$ cat src/rtl/irq_ctrl.sv
// irq_ctrl: six-source interrupt controller with mask, per-source edge/level
// mode, pending and in-service registers, and a three-state request FSM that
// issues one request at a time to CP0 and waits for an EOI before the next.
module irq_ctrl (
   input  logic        clk,
   input  logic        reset,
   input  logic [31:2] Addr,
   input  logic        WE,
   input  logic [31:0] Din,
   output logic [31:0] Dout,
   input  logic [5:0]  irq_in,
   output logic        int_req,
   output logic [2:0]  int_id,
   input  logic        int_ack
);

   typedef enum logic [1:0] {
      ST_IDLE = 2'd0,
      ST_REQ  = 2'd1,
      ST_SERV = 2'd2
   } state_t;

   state_t      state_q, state_d;
   logic [5:0]  mask_q, mask_d;
   logic [5:0]  mode_q, mode_d;
   logic [5:0]  pend_q, pend_d;
   logic [5:0]  insv_q, insv_d;
   logic [5:0]  prev_q;
   logic        int_req_q, int_req_d;
   logic [2:0]  int_id_q, int_id_d;

   logic [1:0]  sel;
   logic        wr_mask, wr_mode, wr_pend, wr_insv;
   logic [5:0]  w1c, edge_set, eligible, ack_onehot, ack_clr;
   logic [2:0]  winner;

   // Only Addr[3:2] and Din[5:0] carry meaning; the rest is deliberately dropped.
   logic        unused_bits;
   assign unused_bits = ^{Addr[31:4], Din[31:6]};

   assign sel      = Addr[3:2];
   assign wr_mask  = WE && (sel == 2'd0);
   assign wr_mode  = WE && (sel == 2'd1);
   assign wr_pend  = WE && (sel == 2'd2);
   assign wr_insv  = WE && (sel == 2'd3);

   assign w1c        = wr_pend ? Din[5:0] : 6'd0;
   assign edge_set   = irq_in & ~prev_q;
   assign eligible   = pend_q & mask_q;
   assign ack_onehot = 6'd1 << int_id_q;

   // Fixed priority: lowest-index eligible source wins.
   always_comb begin
      winner = 3'd0;
      for (int i = 5; i >= 0; i--) begin
         if (eligible[i]) winner = 3'(i);
      end
   end

   // Request FSM next state; arbitration only happens from IDLE, so a latched
   // request is never preempted by a higher-priority arrival.
   always_comb begin
      // NOTE: every output of a combinational block gets a default first so
      // that no path leaves it unassigned and infers a latch.
      state_d   = state_q;
      int_req_d = int_req_q;
      int_id_d  = int_id_q;
      insv_d    = insv_q;
      ack_clr   = 6'd0;
      unique case (state_q)
         ST_IDLE: begin
            if ((eligible != 6'd0) && (insv_q == 6'd0)) begin
               state_d   = ST_REQ;
               int_req_d = 1'b1;
               int_id_d  = winner;
            end
         end
         ST_REQ: begin
            if (int_ack) begin
               insv_d    = insv_q | ack_onehot;
               ack_clr   = ack_onehot;
               int_req_d = 1'b0;
               state_d   = ST_SERV;
            end else if ((eligible & ack_onehot) == 6'd0) begin
               int_req_d = 1'b0;
               state_d   = ST_IDLE;
            end
         end
         ST_SERV: begin
            if (wr_insv) begin
               insv_d  = 6'd0;
               state_d = ST_IDLE;
            end
         end
         default: state_d = ST_IDLE;
      endcase
   end

   // Configuration writes and pending update: edge bits set on a rising edge
   // (set beats W1C/ack clear), level bits simply follow the raw line.
   always_comb begin
      mask_d = wr_mask ? Din[5:0] : mask_q;
      mode_d = wr_mode ? Din[5:0] : mode_q;
      pend_d = (mode_q & (edge_set | (pend_q & ~(w1c | ack_clr))))
             | (~mode_q & irq_in);
   end

   // Combinational register read, zero-extended to 32 bits.
   always_comb begin
      Dout = 32'd0;
      unique case (sel)
         2'd0: Dout[5:0] = mask_q;
         2'd1: Dout[5:0] = mode_q;
         2'd2: Dout[5:0] = pend_q;
         2'd3: Dout[5:0] = insv_q;
         default: Dout = 32'd0;
      endcase
   end

   // State registers with synchronous reset overriding every other input.
   always_ff @(posedge clk) begin
      // NOTE: sequential state uses non-blocking assignments so every register
      // samples pre-edge values regardless of statement order.
      if (reset) begin
         state_q   <= ST_IDLE;
         mask_q    <= 6'd0;
         mode_q    <= 6'd0;
         pend_q    <= 6'd0;
         insv_q    <= 6'd0;
         prev_q    <= 6'd0;
         int_req_q <= 1'b0;
         int_id_q  <= 3'd0;
      end else begin
         state_q   <= state_d;
         mask_q    <= mask_d;
         mode_q    <= mode_d;
         pend_q    <= pend_d;
         insv_q    <= insv_d;
         prev_q    <= irq_in;
         int_req_q <= int_req_d;
         int_id_q  <= int_id_d;
      end
   end

   assign int_req = int_req_q;
   assign int_id  = int_id_q;

endmodule

$ cat config.mk
export PLATFORM = asap7
export DESIGN_NAME = irq_ctrl
export DESIGN_NICKNAME = d
export VERILOG_FILES = /design/src/rtl/irq_ctrl.sv
export SDC_FILE = /design/constraint.sdc
export NUM_CORES = 1
export LEC_CHECK = 0
export BUFFER_PORTS_ARGS = -buffer_cell BUFx2_ASAP7_75t_R
export CORE_MARGIN = 2.5
export CORE_UTILIZATION = 52
export CORNER = TC
export DETAILED_ROUTE_END_ITERATION = 8
export GPL_TIMING_DRIVEN = 0
export HOLD_SLACK_MARGIN = 3.0
export PLACE_DENSITY_LB_ADDON = 0.08
export SKIP_LAST_GASP = 1
export SYNTH_ARGS = -nofsm -noshare
export SYNTH_HDL_FRONTEND = slang
export SYNTH_SLANG_ARGS = --single-unit
$ cat constraint.sdc
# times in ps, capacitances in fF
create_clock -name clk -period 730 [get_ports clk]
set_input_delay 0 -clock clk [delete_from_list [all_inputs] [get_ports clk]]
set_output_delay 0 -clock clk [all_outputs]
set_load 0.5 [all_outputs]
[Word level (Yosys, flattened, before mapping)]
Cells that the tools add are included.
Storage, ports and cells
  bits in registers: 36
  input bits: 72
Cells by class
  bitwise logic cells: 13
  muxes and demuxes: 22
  shift-type cells: 1
  reductions and logical operators: 16
  eq/ne operators: 9
Operators with widths (number)
  $and A6 B6 Y6: 6
  $mux W6: 5
  $or A6 B6 Y6: 4
  $pmux W6 S4: 1
  $mux W3: 6
  $not A6 Y6: 3
  $logic_not A6 Y1: 2
  $pmux W6 S2: 1
  $reduce_and A3 Y1: 3
  $mux W2: 4
  $eq A2 B2 Y1 const B: 3
  $ne A2 B2 Y1 const B: 3
  $pmux W2 S3: 1
  $reduce_bool A6 Y1: 1
  $shl A1 B3 Y6 const A: 1
  $logic_and A1 B1 Y1: 5
  $eq A2 B1 Y1 const B: 2
  $logic_not A2 Y1: 2
  $reduce_bool A2 Y1: 2
  $mux W1: 3
  $ne A3 B3 Y1 const B: 1
  $pmux W1 S2: 1
  $reduce_and A2 Y1: 1

[Longest topological paths before layout]
  depth in word-level cells: 9
  mapped depth: 6

[Worst setup path before layout]
No wires, ideal clock.
  kind: reg-to-reg
  start point: register pend_q[1]
  end point: register int_id_q[2], in the netlist int_id[2]
  path buffers: 0
  period minus slack after synthesis: 239.9 ps
  path slack: 490.1 ps
  arrival time: 222.2 ps
  library setup time: 17.6 ps
  stages on the path, launching flop included: 6
  cell sequence: DFFHQNx1 -> NOR2x2 -> OR5x2 -> NAND3x2 -> AND2x4 -> OA21x2
Between the ends
  word-level cells in the longest chain between the ends: 4
  elaborated cells between the ends (all ways): 6
  classes of those cells: mux (2); bitwise (1); reduce/logical (3)
RTL lines
  from (decl): RTL line 26  | logic [5:0] pend_q, pend_d;
  from (signal assigned): RTL line 137  | pend_q <= pend_d;
  $and A6 B6 Y6 (*): RTL line 49  | assign eligible = pend_q & mask_q;
  $reduce_bool A6 Y1: RTL line 72  | if ((eligible != 6'd0) && (insv_q == 6'd0)) begin
  $logic_and A1 B1 Y1: RTL line 72
  $reduce_and A2 Y1 (no line)
  to (signal assigned): RTL line 141  | int_id_q <= int_id_d;
  to (decl): RTL line 30  | logic [2:0] int_id_q, int_id_d;
Every way passes the cells marked *; elsewhere a longest branch is shown, timed or not.
A chain may end at the register's enable or synchronous reset.

[Worst setup path after layout]
  start point: register pend_q[0]
  end point: register int_id_q[2], in the netlist int_id[2]
The elaborated chain is that of the path after synthesis.

==> results.md <==
* Outcome: complete, no violations
* Worst-Margin Slew at 56.7 ps
* Synth async-reset ratio at 0%
* R2r endpoint: int_id[2]
* R2R cell count at 5
* CTS max path bufs at 2
* Simple-Gate Fraction of Synth Area at 29.1%
* Max_slew headroom at 82.3%
* Width of the die at 12.6 um
* Mapped cell area at 30.2 um^2
* Pwr/cell area at 3470 nW/um^2
* Leakage at 35.9 nW
* Post-DRT Antenna Nets at 0
* Mean Syn Cell Area at 0.120 um^2
* # port buffers at 25
* Synth Flop Type: DFFHQNx1
* CP max-delay cell: DFFHQNx1
* Worst hold start: Addr[3]
* DR vias at 2407
* Compound-gate portion of the synthesized area at 23.1%
* Nets at 419
* Crit end category: flip-flop
* Crit path time final at 262 ps
* Final setup margin at 468 ps
* Slowest stage delay, CP at 71 ps
* Peak Freq at 3.82 GHz
* WHS Endpoint: state_q[1]
* Critical Path Start Type: flip-flop
* Maximum Capacitance Violations at 0
* Vias in the first global route at 2308
* Peak supply drop at 1.06 mV
* Die height at 12.6 um
* Worst hold path class: in -> reg
* Gr usage total at 5.56%
* Area of the die at 159 um^2
* DRC at 0
* WL final at 722 um
* First-pass GRT wire length at 1.16 mm
* Share of cells above drive strength 1 at 45.7%
* XOR/XNOR Fraction of Synth Area at 0%
* Clock latency on the worst-skew pair at 54 ps
* Largest family of logic cells by synthesized area: simple AND/OR/NAND/NOR gates
* Crit path kind: reg -> reg
* Setup tns final at 0 ps
* N_diodes at 0
* Clock sink count at 36
* Pre-CTS setup slack at 475 ps
* Mapped Cells at 252
* Cell count after placement at 356
* CTS tree: built
* Sequential area share after synthesis at 34.7%
* Clock skew at 5.27 ps
* Slew Limit Fails at 0
* Hold depth at 4
* Crit Path Max Fanout at 6
* Via-per-instance ratio at 5.99
* Tcrit/Tclk final at 35.9%
* Yosys cell types at 34
* Seq cells post-synth at 36
* Clock transition at path regs at 36 ps
* Total gr overflow at 0
* Worst setup path start: pend_q[0]
* PostCTS Resize Cnt at 0
* CTS H-tree depth at 2
* Setup slack, reg-to-reg at 468 ps
* Setup violations, final at 0
* Post-CTS Setup Inserts at 0
* Fin. Hold Viols at 0
* Num CTS Buffers at 5
* Post-detail-place hpwl at 571 um
* Fin cells at 402
* Critical Path RT at 772 ps
* Cell Rows at 27
* Syn-to-layout area delta at 27.3%
* Post-CTS Hold Buffers at 38
* Initial Utilization at 54.8%
* Ports at 108
* Gpl congestion at 0.564
* Yosys warns at 1
* Worst R2R Start: pend_q[0]
* Core area at 55.1 um^2
* CP Cell Sequence: NOR2x1 > OR5x2 > NAND3x2 > AND2x4 > OA21x2
* Largest net degree at the start of global routing at 12
* Arrival @ worst endpoint at 303 ps
* Initial drt markers at 87
* Routed length per instance at 1.80 um
* RSZ-0062 raised after global routing: false
* CTS root buf: BUFx2
* Router iterations before antenna repair at 3
* Post-synthesis adder-cell area fraction at 0%
-- worst max-delay path: cells and delay by family, from the launching register on --
family	cells	cell delay, ps
compound gates	1	20
flops	1	71
simple gates	4	155
-- flip-flops by register name (all words and copies together) (netlist names) --
register	cells
insv_q	6
int_req	1
state_q	2
prev_q	6
int_id	3
mask_q	6
pend_q	6
mode_q	6
-- where the power goes --
| group | total (mW) | leakage [nW] | switching (mW) | internal [mW] |
|---|---|---|---|---|
| sequential | 0.0640 | 8.04 | 0.00313 | 0.0609 |
| clock | 0.0446 | 1.26 | 0.0202 | 0.0243 |
| combinational | 0.0250 | 26.6 | 0.0114 | 0.0135 |
| total | 0.134 | 35.9 | 0.0348 | 0.0987 |
-- metrics by stage --
step	area (um^2)	hold WS (ps)	power (mW)	util, %
3_3_place_gp	34.7	25.2	0.0877	63.0
5_1_grt	38.5	4.05	0.137	69.8
6_report	38.5	5.28	0.134	69.8
2_1_floorplan	31.3	7.85	0.0828	-
4_1_cts	38.5	3.40	0.133	69.8
3_5_place_dp	34.7	25.4	0.0879	63.0
-- synth_stat cells (3+ instances only) --
| library cell | n | area, um^2 |
|---|---|---|
| DFFHQNx1 | 36 | 10.5 |
| NOR2x1 | 17 | 1.49 |
| BUFx2 | 33 | 2.41 |
| OA211x2 | 19 | 2.22 |
| OR2x2 | 6 | 0.525 |
| INVx1 | 18 | 0.787 |
| AND4x1 | 4 | 0.408 |
| OA21x2 | 5 | 0.510 |
| AOI21x1 | 13 | 1.52 |
| AND3x1 | 8 | 0.700 |
| OR4x1 | 5 | 0.510 |
| AND2x2 | 8 | 0.700 |
| AO21x1 | 17 | 1.49 |
| NAND2x1 | 25 | 2.19 |
| OR3x1 | 10 | 0.875 |
| BUFx3 | 3 | 0.262 |
| AO32x1 | 3 | 0.350 |
-- placed cells by master, fill, tap and decap left out, types with 3 or more instances in the layout --
cell type  instances
AND2x2             8
AOI21x1           13
BUFx2            102
OA211x2           19
NOR2x1            17
OR4x1              5
OR2x2              6
DFFHQNx1          36
AND4x1             4
AO21x1            17
AO32x1             3
OR3x1             10
TIELOx1           26
INVx1             18
NAND2x1           25
BUFx3              3
BUFx4f             3
OA21x2             5
AND3x1             8
-- layer usage --
layer | vias to the layer above | GRT usage [%] | wire [um]
M2 | 1237 | 11.7 | 273
M1 | 999 | - | -
M6 | 0 | 0 | 0
M3 | 139 | 10.7 | 343
M7 | - | 0 | 0
M4 | 32 | 2.65 | 75
M5 | 0 | 1.90 | 30
-- cells by family (layout without fill, tap and decap cells) --
group	Yosys count	in the layout
AO/OA/AOI/OAI	63	63
other	1	26
buffers and inverters	59	130
flip-flops	36	36
AND/OR/NAND/NOR	93	93
-- cell type report --
type	count	area, um^2
fill	335	16.7
multi-input combinational	156	15.8
sequential	36	10.5
timing repair buffer	63	4.59
buffer	38	2.90
tap	54	1.57
tie	26	1.14
clock buffer	8	0.991
inverter	21	0.991
-- how the worst max path moves through the flow --
stage	cells after the start	endpoint	slack (ps)
final	5	int_id[2]	468
after global routing	5	int_id[2]	462
after CTS	5	int_id[2]	472
after detailed placement	5	int_id[2]	475
after global placement	5	int_id[2]	476
after floorplan	5	int_id[2]	490
Power figures use the tool's default switching activity.
